`config.mk`:
```
export PLATFORM = ihp-sg13g2
export DESIGN_NAME = bon_rom_arb
export DESIGN_NICKNAME = d
export VERILOG_FILES = /design/src/rtl/bon_pkg.sv /design/src/rtl/bon_rr_arb2.sv /design/src/rtl/bon_rom_arb.sv
export SDC_FILE = /design/constraint.sdc
export NUM_CORES = 1
export LEC_CHECK = 0
export BUFFER_PORTS_ARGS = -buffer_cell sg13g2_buf_2
export CAP_MARGIN = 20
export CORE_ASPECT_RATIO = 0.7
export CORE_MARGIN = 20
export CORE_UTILIZATION = 51
export DETAILED_ROUTE_END_ITERATION = 6
export MAX_ROUTING_LAYER = Metal4
export PLACE_DENSITY_LB_ADDON = 0.15
export SYNTH_ARGS = -nofsm -noshare
export SYNTH_HDL_FRONTEND = slang
export SYNTH_SLANG_ARGS = --single-unit
```
`constraint.sdc`:
```
create_clock -name clk -period 1.35 [get_ports clk]
set_input_delay 0.2025 -clock clk [delete_from_list [all_inputs] [get_ports clk]]
set_output_delay 0.2025 -clock clk [all_outputs]
set_load 0.05 [all_outputs]
```
`src/rtl/bon_pkg.sv`:
```
// Shared constants for the BON pattern-ROM arbiter slice.
// Requester indices double as the encoding of the round-robin priority bit.
package bon_pkg;
    localparam int BON_DW = 10;
    localparam int BON_AW = 10;
    localparam int BON_CW = 16;

    localparam logic REQ0 = 1'b0;
    localparam logic REQ1 = 1'b1;
endpackage

```
`src/rtl/bon_rr_arb2.sv`:
```
// Two-way round-robin arbiter: combinational grants plus the priority flop.
// The priority bit names the requester that wins the next contended cycle.
module bon_rr_arb2
    import bon_pkg::*;
(
    input  logic clk,
    input  logic rst,
    input  logic req0,
    input  logic req1,
    output logic gnt0,
    output logic gnt1
);

    logic prio_reg;
    logic prio_next;

    always_comb begin
        gnt0      = 1'b0;
        gnt1      = 1'b0;
        prio_next = prio_reg;
        // A low reset also blanks the grants so no ROM access leaks out.
        if (rst) begin
            if (req0 && (!req1 || prio_reg == REQ0)) begin
                gnt0 = 1'b1;
            end else if (req1) begin
                gnt1 = 1'b1;
            end
        end
        if (gnt0) begin
            prio_next = REQ1;
        end else if (gnt1) begin
            prio_next = REQ0;
        end
    end

    always_ff @(posedge clk or negedge rst) begin
        if (!rst) begin
            prio_reg <= REQ0;
        end else begin
            prio_reg <= prio_next;
        end
    end

endmodule

```
`src/rtl/bon_rom_arb.sv`:
```
// Shares one combinational-read pattern ROM between two scan engines, returning
// the word one cycle after the grant, with saturating per-requester grant counters.
module bon_rom_arb
    import bon_pkg::*;
#(
    parameter int DW = BON_DW,
    parameter int AW = BON_AW,
    parameter int CW = BON_CW
) (
    input  logic          clk,
    input  logic          rst,
    input  logic          req0,
    input  logic [AW-1:0] addr0,
    input  logic          req1,
    input  logic [AW-1:0] addr1,
    output logic          gnt0,
    output logic          gnt1,
    output logic          mem_en,
    output logic [AW-1:0] mem_addr,
    input  logic [DW-1:0] mem_data,
    output logic          rvalid0,
    output logic          rvalid1,
    output logic [DW-1:0] rdata,
    input  logic          clr,
    output logic [CW-1:0] cnt0,
    output logic [CW-1:0] cnt1
);

    logic [1:0]    gnt_vec;
    logic [1:0]    rvalid_reg;
    logic [DW-1:0] rdata_reg;
    logic [CW-1:0] cnt_reg [2];

    bon_rr_arb2 u_arb (
        .clk  (clk),
        .rst  (rst),
        .req0 (req0),
        .req1 (req1),
        .gnt0 (gnt0),
        .gnt1 (gnt1)
    );

    assign gnt_vec = {gnt1, gnt0};
    assign mem_en  = gnt0 | gnt1;

    always_comb begin
        mem_addr = '0;
        if (gnt0) begin
            mem_addr = addr0;
        end else if (gnt1) begin
            mem_addr = addr1;
        end
    end

    // rdata keeps its last value across idle cycles; only rvalid drops.
    always_ff @(posedge clk or negedge rst) begin
        if (!rst) begin
            rvalid_reg <= 2'b00;
            rdata_reg  <= '0;
        end else begin
            rvalid_reg <= gnt_vec;
            if (mem_en) begin
                rdata_reg <= mem_data;
            end
        end
    end

    generate
        for (genvar gi = 0; gi < 2; gi++) begin : g_cnt
            always_ff @(posedge clk or negedge rst) begin
                if (!rst) begin
                    cnt_reg[gi] <= '0;
                end else if (clr) begin
                    cnt_reg[gi] <= '0;
                end else if (gnt_vec[gi] && cnt_reg[gi] != {CW{1'b1}}) begin
                    cnt_reg[gi] <= cnt_reg[gi] + 1'b1;
                end
            end
        end
    endgenerate

    assign rvalid0 = rvalid_reg[0];
    assign rvalid1 = rvalid_reg[1];
    assign rdata   = rdata_reg;
    assign cnt0    = cnt_reg[0];
    assign cnt1    = cnt_reg[1];

endmodule
```
==> impl_metrics.py, run 1 <==
metrics = {
    "synthesis": {
        "post-synth-top-area-cell": "dfrbpq_1",
        "synth-seq-area-share_pct": 51.1,
        "synthesis.area_mm2": 0.00432,
        "yosysMostFrequentCell": "dfrbpq_1",
        "ys_ff_latch": 45,
        "synth_common_cells": "45 x dfrbpq_1, 27 x nor2_1, 23 x inv_1, 21 x mux2_1, 16 x a21oi_1",
        "syn_area_per_cell_um2": 16.9,
        "synth_top_area_share_pct": 51.1,
        "synth_top_flop_cell": "dfrbpq_1",
        "synth_cell_types": 24,
        "yosysWarnings": 1,
        "synth.net_count": 291,
        "ys_top_cells_by_area": "dfrbpq_1 51%, mux2_1 8.8%, nor2_1 4.5%",
        "synthCells": 256,
    },
    "timing": {
        "min_period_over_period_pct": 94.2,
        "clock.fmax_ghz": 0.786,
        "drv_fanout": 0,
        "setup_viol": 0,
        "slew-limit-headroom_pct": 86.5,
        "worstMarginPinSlew_ns": 0.338,
        "skew_ns": 0.00959,
        "hold_viol": 0,
        "drv_slew": 0,
        "finalCriticalPeriod_ns": 1.27,
    },
    "critical_path": {
        "cp_slowest_cell": "dfrbpq_2",
        "cp-startpoint": "u_arb.prio_reg",
        "cpPeakStageDelay_ns": 0.21,
        "path_max_fanout": 8,
        "worst-path-stages": 6,
        "worstReg2RegStart": "cnt1[0]",
        "critical_path_buf_inv_count": 3,
        "crit_arrival_ns": 1.07,
        "crit_family": "buffers and inverters",
        "reg2regPathDepth": 5,
        "r2r_slack_ns": 0.12,
        "critical_path_class": "reg2out",
        "crit_required_ns": 1.15,
        "critPathCapture": "mem_addr[5]",
        "critical_path.cell_chain": "nand2_1 -> and2_2 -> buf_2 -> a22oi_1 -> inv_1 -> buf_4",
        "cp-start-kind": "flop",
        "crit_path_end_kind": "output pin",
        "r2r_end": "cnt1[11]",
    },
    "cts": {
        "hold_buffers": 0,
        "clkSinkCount": 45,
        "clockBufferDepth": 2,
        "cts_root_buffer": "buf_4",
        "htreeDepth": 3,
        "cts_inserted_buffers": 9,
        "clock_latency_ns": 0.23,
        "clk_pin_slew_ns": 0.04,
        "tritoncts": "built",
    },
    "routing": {
        "viasPerCell": 5.94,
        "num_vias": 2288,
        "post-route-drc-count": 0,
        "firstDrtPassIters": 4,
        "ant_nets": 0,
        "wl_per_cell_um": 27.0,
        "drt-total-wl_mm": 10.4,
        "first_iter_violations": 94,
    },
    "global_routing": {
        "globalRouteOverflowTotal": 0,
        "track_usage_pct": 11.5,
        "grt_antenna_before_repair": 0,
        "grt_max_degree": 9,
        "grt_pass1_wl_mm": 16.2,
        "grt_pass1_vias": 2425,
    },
    "die": {
        "io_pins": 92,
        "dieHeight_um": 117,
        "core_mm2": 0.00786,
        "rows": 19,
        "start_util_pct": 54.9,
        "chipWidth_um": 150,
        "dieArea_mm2": 0.0175,
        "tap_cells": 0,
    },
    "placement": {
        "port_buffers": 91,
        "gp_congestion": 0.782,
        "placed_cell_area_mm2": 0.00530,
        "dp_hpwl_mm": 8.53,
    },
    "layout": {
        "num_antenna_cells": 0,
        "multi_input_area_mm2": 0.00191,
        "n_fill_cell": 388,
        "seq_area_mm2": 0.00221,
        "post-route-cell-area_mm2": 0.00552,
        "drive_gt1_share_pct": 29.4,
        "nets": 415,
        "areaGrowthSynthToFinish_pct": 27.9,
    },
    "power_and_ir_drop": {
        "ir_drop_mv": 8.28,
        "power_uw": 2810,
        "leakage_uw": 0.174,
        "power_density_mw_per_mm2": 509,
    },
    "outcome": {
        "status": "finished, final reports clean",
    },
    "worst_hold_path": {
        "hp-class": "in2reg",
        "hp-start": "mem_data[0]",
    },
    "job": {
        "max_cap_viol_count": 0,
    },
}
==> layout make-up <==
cell class                      count  share of cell area (%)
Inverter                           23                    2.27
Multi-Input combinational cell    177                    34.7
Clock buffer                       13                    2.89
Sequential cell                    45                    40.1
Clock inverter                      3                   0.296
Timing Repair Buffer              124                    19.8
==> metal layers <==
layer | track usage, % | wire (um) | vias up
Metal1 | - | - | 1216
Metal4 | 0.155 | 376 | 0
Metal5 | - | 0 | -
Metal3 | 13.8 | 4930 | 56
Metal2 | 19.9 | 5090 | 1016
==> where the power goes <==
| part | switching (uW) | internal, uW | total (uW) |
|---|---|---|---|
| clock network | 300 | 285 | 584 |
| registers | 21.2 | 1850 | 1880 |
| logic | 232 | 122 | 354 |
| total | 553 | 2260 | 2810 |
==> worst reg2reg max path: stages (launching register included) <==
cell and delay [ns]:
dfrbpq_1 0.25, nand3_1 0.15, nor4_2 0.24, buf_2 0.18, nand4_1 0.14, mux2_1 0.16
==> kinds of logic after synthesis <==
group,share of synthesized area [%]
AOI/OAI and AO/OA,9.28
and+or+nand+nor,26.1
DFF,51.1
muxes,8.82
buffers and inverters,4.75
==> cells in the final DEF (no fill, tap or decap), drive strengths merged, types with 10 or more instances in the layout <==
| cell type | Yosys | routed |
|---|---|---|
| a21oi | 16 | 16 |
| a22oi | 10 | 10 |
| buf | 11 | 137 |
| dfrbpq | 45 | 45 |
| inv | 23 | 26 |
| mux2 | 21 | 21 |
| nand3 | 14 | 14 |
| nand4 | 10 | 10 |
| nor2 | 27 | 27 |
| nor2b | 13 | 13 |
| nor3 | 14 | 14 |
==> repair_timing <==
item,in CTS,in global routing
pin swaps,0,2
setup buffers,0,1
resized for setup,3,8
endpoints found under the setup margin,4,13
==> how the worst min path moves through the flow <==
stage                          end  slack, ns  depth (start not counted)
after detailed placement  rdata[7]       0.31                          1
after global placement    rdata[1]       0.31                          1
after CTS                 rdata[0]       0.15                          2
after floorplan            cnt0[0]       0.30                          0
final                     rdata[0]       0.16                          2
after global routing      rdata[1]       0.13                          2
==> stage by stage <==
step / TNS (ns) / utilization (%) / instances / hold slack [ns] / worst slack (ns)
2_1_floorplan: 0 / - / 256 / 0.300 / 0.0128
3_3_place_gp: 0 / 67.5 / 368 / 0.308 / 0.0808
3_5_place_dp: 0 / 67.5 / 368 / 0.311 / 0.0663
4_1_cts: 0 / 69.8 / 384 / 0.149 / 0.00786
5_1_grt: -0.00210 / 70.3 / 385 / 0.129 / -0.00210
6_report: 0 / 70.3 / 385 / 0.163 / 0.0781
Power figures use the tool's default switching activity.
==> run 2, diff against run 1 <==
- CAP_MARGIN: 20 -> default
- REMOVE_ABC_BUFFERS: default -> 1
==> run 2 against run 1 <==
  * Clock power shrank 8.6%
  * Combinational power is essentially flat
  * Count of clock-buffer cells in the layout shrank 4
  * Worst hold slack gained 0.0086 ns
==> impl_metrics.py, run 2 (synthesized netlist as in run 1, its figures left out) <==
metrics = {
    "cts": {
        "cts_root_buffer": "buf_4",
        "clockBufferDepth": 2,
        "htreeDepth": 3,
        "clock_latency_ns": 0.22,
        "clk_pin_slew_ns": 0.04,
        "cts_inserted_buffers": 9,
        "clkSinkCount": 45,
        "hold_buffers": 0,
        "tritoncts": "built",
    },
    "layout": {
        "final_common_cell": "buf_2",
        "num_antenna_cells": 0,
        "seq_area_mm2": 0.00220,
        "multi_input_area_mm2": 0.00191,
        "drive_gt1_share_pct": 28.5,
        "nets": 413,
        "mostFrequentLayoutCells": "94 x buf_2, 45 x dfrbpq_1, 26 x inv_1, 26 x nor2_1, 26 x buf_1",
        "areaGrowthSynthToFinish_pct": 26.8,
        "n_fill_cell": 391,
        "finalCoreUtilization_pct": 69.7,
    },
    "global_routing": {
        "grt_pass1_vias": 2391,
        "grt_max_degree": 9,
        "grt_pass1_wl_mm": 15.1,
        "grt_antenna_before_repair": 0,
        "globalRouteOverflowTotal": 0,
        "track_usage_pct": 10.6,
    },
    "critical_path": {
        "worst-path-stages": 6,
        "critical_path_buf_inv_count": 3,
        "reg2regPathDepth": 5,
        "cp_slowest_cell": "dfrbpq_1",
        "path_max_fanout": 4,
        "crit_family": "buffers and inverters",
        "critical_path_class": "reg2out",
        "crit_arrival_ns": 1.05,
        "critical_path.cell_chain": "nand2_1 -> and2_1 -> buf_1 -> a22oi_1 -> inv_1 -> buf_2",
        "cp-start-kind": "flop",
        "crit_required_ns": 1.15,
        "cpPeakStageDelay_ns": 0.21,
        "crit_path_end_kind": "output pin",
    },
    "die": {
        "rows": 19,
        "tap_cells": 0,
        "dieArea_mm2": 0.0175,
        "dieHeight_um": 117,
        "chipWidth_um": 150,
        "start_util_pct": 54.9,
        "core_mm2": 0.00786,
        "io_pins": 92,
    },
    "timing": {
        "hold_viol": 0,
        "drv_fanout": 0,
        "hold_slack_ns": 0.172,
        "finalCriticalPeriod_ns": 1.25,
        "min_period_over_period_pct": 92.9,
        "setup_viol": 0,
        "skew_ns": 0.00542,
        "drv_slew": 0,
        "rsz0062_at_grt": "no",
        "clock.fmax_ghz": 0.797,
        "slew-limit-headroom_pct": 85.9,
        "worstMarginPinSlew_ns": 0.353,
    },
    "power_and_ir_drop": {
        "ir_drop_mv": 7.49,
        "power_density_mw_per_mm2": 504,
        "leakage_uw": 0.177,
    },
    "routing": {
        "firstDrtPassIters": 4,
        "drt-total-wl_mm": 9.77,
        "num_vias": 2249,
        "first_iter_violations": 78,
        "ant_nets": 0,
        "post-route-drc-count": 0,
        "viasPerCell": 5.93,
        "wl_per_cell_um": 25.8,
    },
    "placement": {
        "port_buffers": 91,
        "dp_hpwl_mm": 7.98,
        "gp_congestion": 0.784,
    },
    "worst_hold_path": {
        "holdPathStages": 2,
        "hp-class": "in2reg",
    },
    "job": {
        "max_cap_viol_count": 0,
    },
    "outcome": {
        "status": "finished, final reports clean",
    },
}
-- run 2: cell count changes in the layout (fill, tap and decap cells not counted), sizes merged --
| cell | delta |
|---|---|
| buf | -6 |
-- run 2: cell type report --
| class | count | area share [%] |
|---|---|---|
| clock buffers | 9 | 2.38 |
| clock inverters | 3 | 0.298 |
| inverters | 23 | 2.29 |
| multi-input cells | 177 | 34.9 |
| flip-flops and latches | 45 | 40.2 |
| repair buffers | 122 | 19.9 |
-- run 2: stage by stage --
stage / TNS, ns / instance area (um2) / power (uW) / std cells / setup WS [ns]
after CTS: 0 / 5470 / 2780 / 379 / 0.0497
after detailed placement: 0 / 5320 / 2250 / 367 / 0.104
final: 0 / 5480 / 2760 / 379 / 0.0960
after global routing: 0 / 5480 / 2850 / 379 / 0.00792
after global placement: 0 / 5320 / 2240 / 367 / 0.133
after floorplan: -1.15 / 4240 / 2090 / 245 / -0.114
-- run 2: power by group --
part	total (uW)	internal, uW	switching (uW)
logic	353	122	231
registers	1870	1850	19.6
clock network	534	252	283
-- run 2: path summary, 6_finish.rpt --
kind | from | end | slack (ns)
worst max-delay path | u_arb.prio_reg | mem_addr[3] | 0.1
worst min-delay path | clr | cnt1[6] | 0.17
worst min register to register | rdata[2] | rdata[2] | 0.32
max in group asynchronous | rst | cnt0[7] | 0.50
min in group asynchronous | rst | cnt0[3] | 0.20
worst max register to register | cnt1[4] | cnt1[12] | 0.13
-- run 2: layer usage --
| metal | wire, um | track usage [%] |
|---|---|---|
| Metal2 | 4360 | 16.2 |
| Metal3 | 5310 | 14.6 |
| Metal4 | 106 | 0 |
| Metal5 | 0 | - |
-- run 2: timing repair --
item | CTS | global route
setup endpoints to repair | 0 | 11
setup buffers | 0 | 0
gates resized for setup | 0 | 3
==> run 3, diff against run 2 <==
- CORE_UTILIZATION: 51 -> 52
- CTS_BUF_LIST: default -> sg13g2_buf_4
==> run 3 against run 2 <==
  * Utilization is 1.5 points higher
  * Die area is 1.3% lower
  * Register-to-register slack hardly changed
==> impl_metrics.py, run 3 (synthesized netlist as in run 1, its figures left out) <==
metrics = {
    "routing": {
        "drt-total-wl_mm": 10.3,
        "viasPerCell": 5.92,
        "ant_nets": 0,
        "wl_per_cell_um": 26.5,
        "first_iter_violations": 114,
        "post-route-drc-count": 0,
        "firstDrtPassIters": 4,
        "num_vias": 2302,
    },
    "critical_path": {
        "cp-start-kind": "flop",
        "r2r_slack_ns": 0.12,
        "critical_path_class": "reg2out",
        "crit_path_end_kind": "output pin",
        "worstReg2RegStart": "cnt1[5]",
        "reg2regPathDepth": 6,
        "r2r_end": "cnt1[15]",
        "crit_arrival_ns": 1.06,
        "crit_required_ns": 1.15,
        "path_max_fanout": 8,
        "cp-startpoint": "u_arb.prio_reg",
        "critPathCapture": "mem_addr[5]",
    },
    "timing": {
        "min_period_over_period_pct": 93.7,
        "clock.fmax_ghz": 0.790,
        "finalCriticalPeriod_ns": 1.27,
        "skew_ns": 0.00540,
        "hold_viol": 0,
        "drv_slew": 0,
        "setup_viol": 0,
        "drv_fanout": 0,
        "hold_slack_ns": 0.135,
        "slew-limit-headroom_pct": 84.1,
        "worstMarginPinSlew_ns": 0.398,
    },
    "worst_hold_path": {
        "hp-class": "in2reg",
        "holdPathStages": 2,
        "hp-start": "clr",
    },
    "cts": {
        "cts_inserted_buffers": 9,
        "tritoncts": "built",
        "clockBufferDepth": 2,
        "htreeDepth": 3,
        "clock_latency_ns": 0.22,
        "cts_root_buffer": "buf_4",
        "clk_pin_slew_ns": 0.05,
        "clkSinkCount": 45,
    },
    "global_routing": {
        "globalRouteOverflowTotal": 0,
        "track_usage_pct": 11.0,
        "grt_antenna_before_repair": 0,
        "grt_pass1_wl_mm": 15.5,
        "grt_pass1_vias": 2433,
        "grt_max_degree": 9,
    },
    "layout": {
        "nets": 423,
        "multi_input_area_mm2": 0.00192,
        "final_common_cell": "buf_2",
        "areaGrowthSynthToFinish_pct": 28.5,
        "num_antenna_cells": 0,
        "seq_area_mm2": 0.00220,
        "n_fill_cell": 362,
        "mostFrequentLayoutCells": "93 x buf_2, 45 x dfrbpq_1, 37 x buf_1",
        "drive_gt1_share_pct": 28.3,
    },
    "power_and_ir_drop": {
        "leakage_uw": 0.174,
        "power_uw": 2770,
        "power_density_mw_per_mm2": 499,
        "ir_drop_mv": 7.63,
    },
    "die": {
        "rows": 19,
        "dieHeight_um": 116,
        "tap_cells": 0,
        "dieArea_mm2": 0.0173,
        "chipWidth_um": 149,
        "io_pins": 92,
        "start_util_pct": 55.4,
        "core_mm2": 0.00779,
    },
    "placement": {
        "port_buffers": 91,
        "gp_congestion": 0.793,
        "dp_hpwl_mm": 8.38,
    },
    "outcome": {
        "status": "finished, final reports clean",
    },
    "job": {
        "max_cap_viol_count": 0,
    },
}
==> run 3: changes by cell type in the layout (fill, tap and decap cells not counted) <==
cell     previous run  this run
buf_8               2         1
and2_2              0         1
nor2b_2             0         1
buf_4               9        10
buf_1              26        37
and2_1              4         3
nand2_2             0         1
nor2b_1            13        12
buf_2              94        93
nand2_1             7         6
==> run 3: critical path, cell delays in order (launching register included) <==
cell	delay [ns]
dfrbpq_1	0.24
nand2_2	0.08
and2_2	0.14
buf_8	0.10
a22oi_1	0.10
inv_1	0.05
buf_2	0.14
==> run 3: final cells by class <==
class                      count  area share (%)
multi-input combinational    177            34.6
inverter                      23            2.26
sequential                    45            39.7
timing repair buffer         132            20.7
clock buffer                   9            2.35
clock inverter                 3           0.294
==> run 3: worst min-delay path by stage <==
stage	end	slack (ns)
3_3_place_gp	cnt0[3]	0.30
3_5_place_dp	cnt1[15]	0.31
2_1_floorplan	cnt0[15]	0.26
6_report	cnt1[15]	0.13
4_1_cts	cnt1[15]	0.13
5_1_grt	cnt1[15]	0.12
==> run 3: timing repair <==
item / in CTS / in global routing
setup endpoints to repair: 0 / 11
setup buffers: 0 / 5
hold buffers: 0 / 0
gates resized for setup: 0 / 7
==> run 3: power breakdown <==
group          switching (uW)  internal (uW)
combinational             237            123
sequential               20.1           1850
clock                     282            252
total                     539           2230
==> run 3: per-layer routing <==
layer | GRT usage (%) | wire [um] | part of all wire (%) | vias up
Metal1 | - | - | - | 1218
Metal2 | 17.0 | 4750 | 46 | 1047
Metal3 | 14.9 | 5380 | 52 | 37
Metal4 | 0 | 161 | 1.6 | 0
Metal5 | - | 0 | 0 | -
==> run 3: stage by stage <==
step / util (%) / area [um2] / cells / TNS, ns / setup WS, ns
finish: 71.2 / 5550 / 389 / 0 / 0.0847
global route: 71.2 / 5550 / 389 / -0.0204 / -0.0125
CTS: 70.5 / 5490 / 384 / 0 / 0.00925
detailed placement: 68.6 / 5340 / 372 / 0 / 0.0464
global placement: 68.6 / 5340 / 372 / 0 / 0.0806
floorplan: - / 4240 / 245 / -1.15 / -0.114
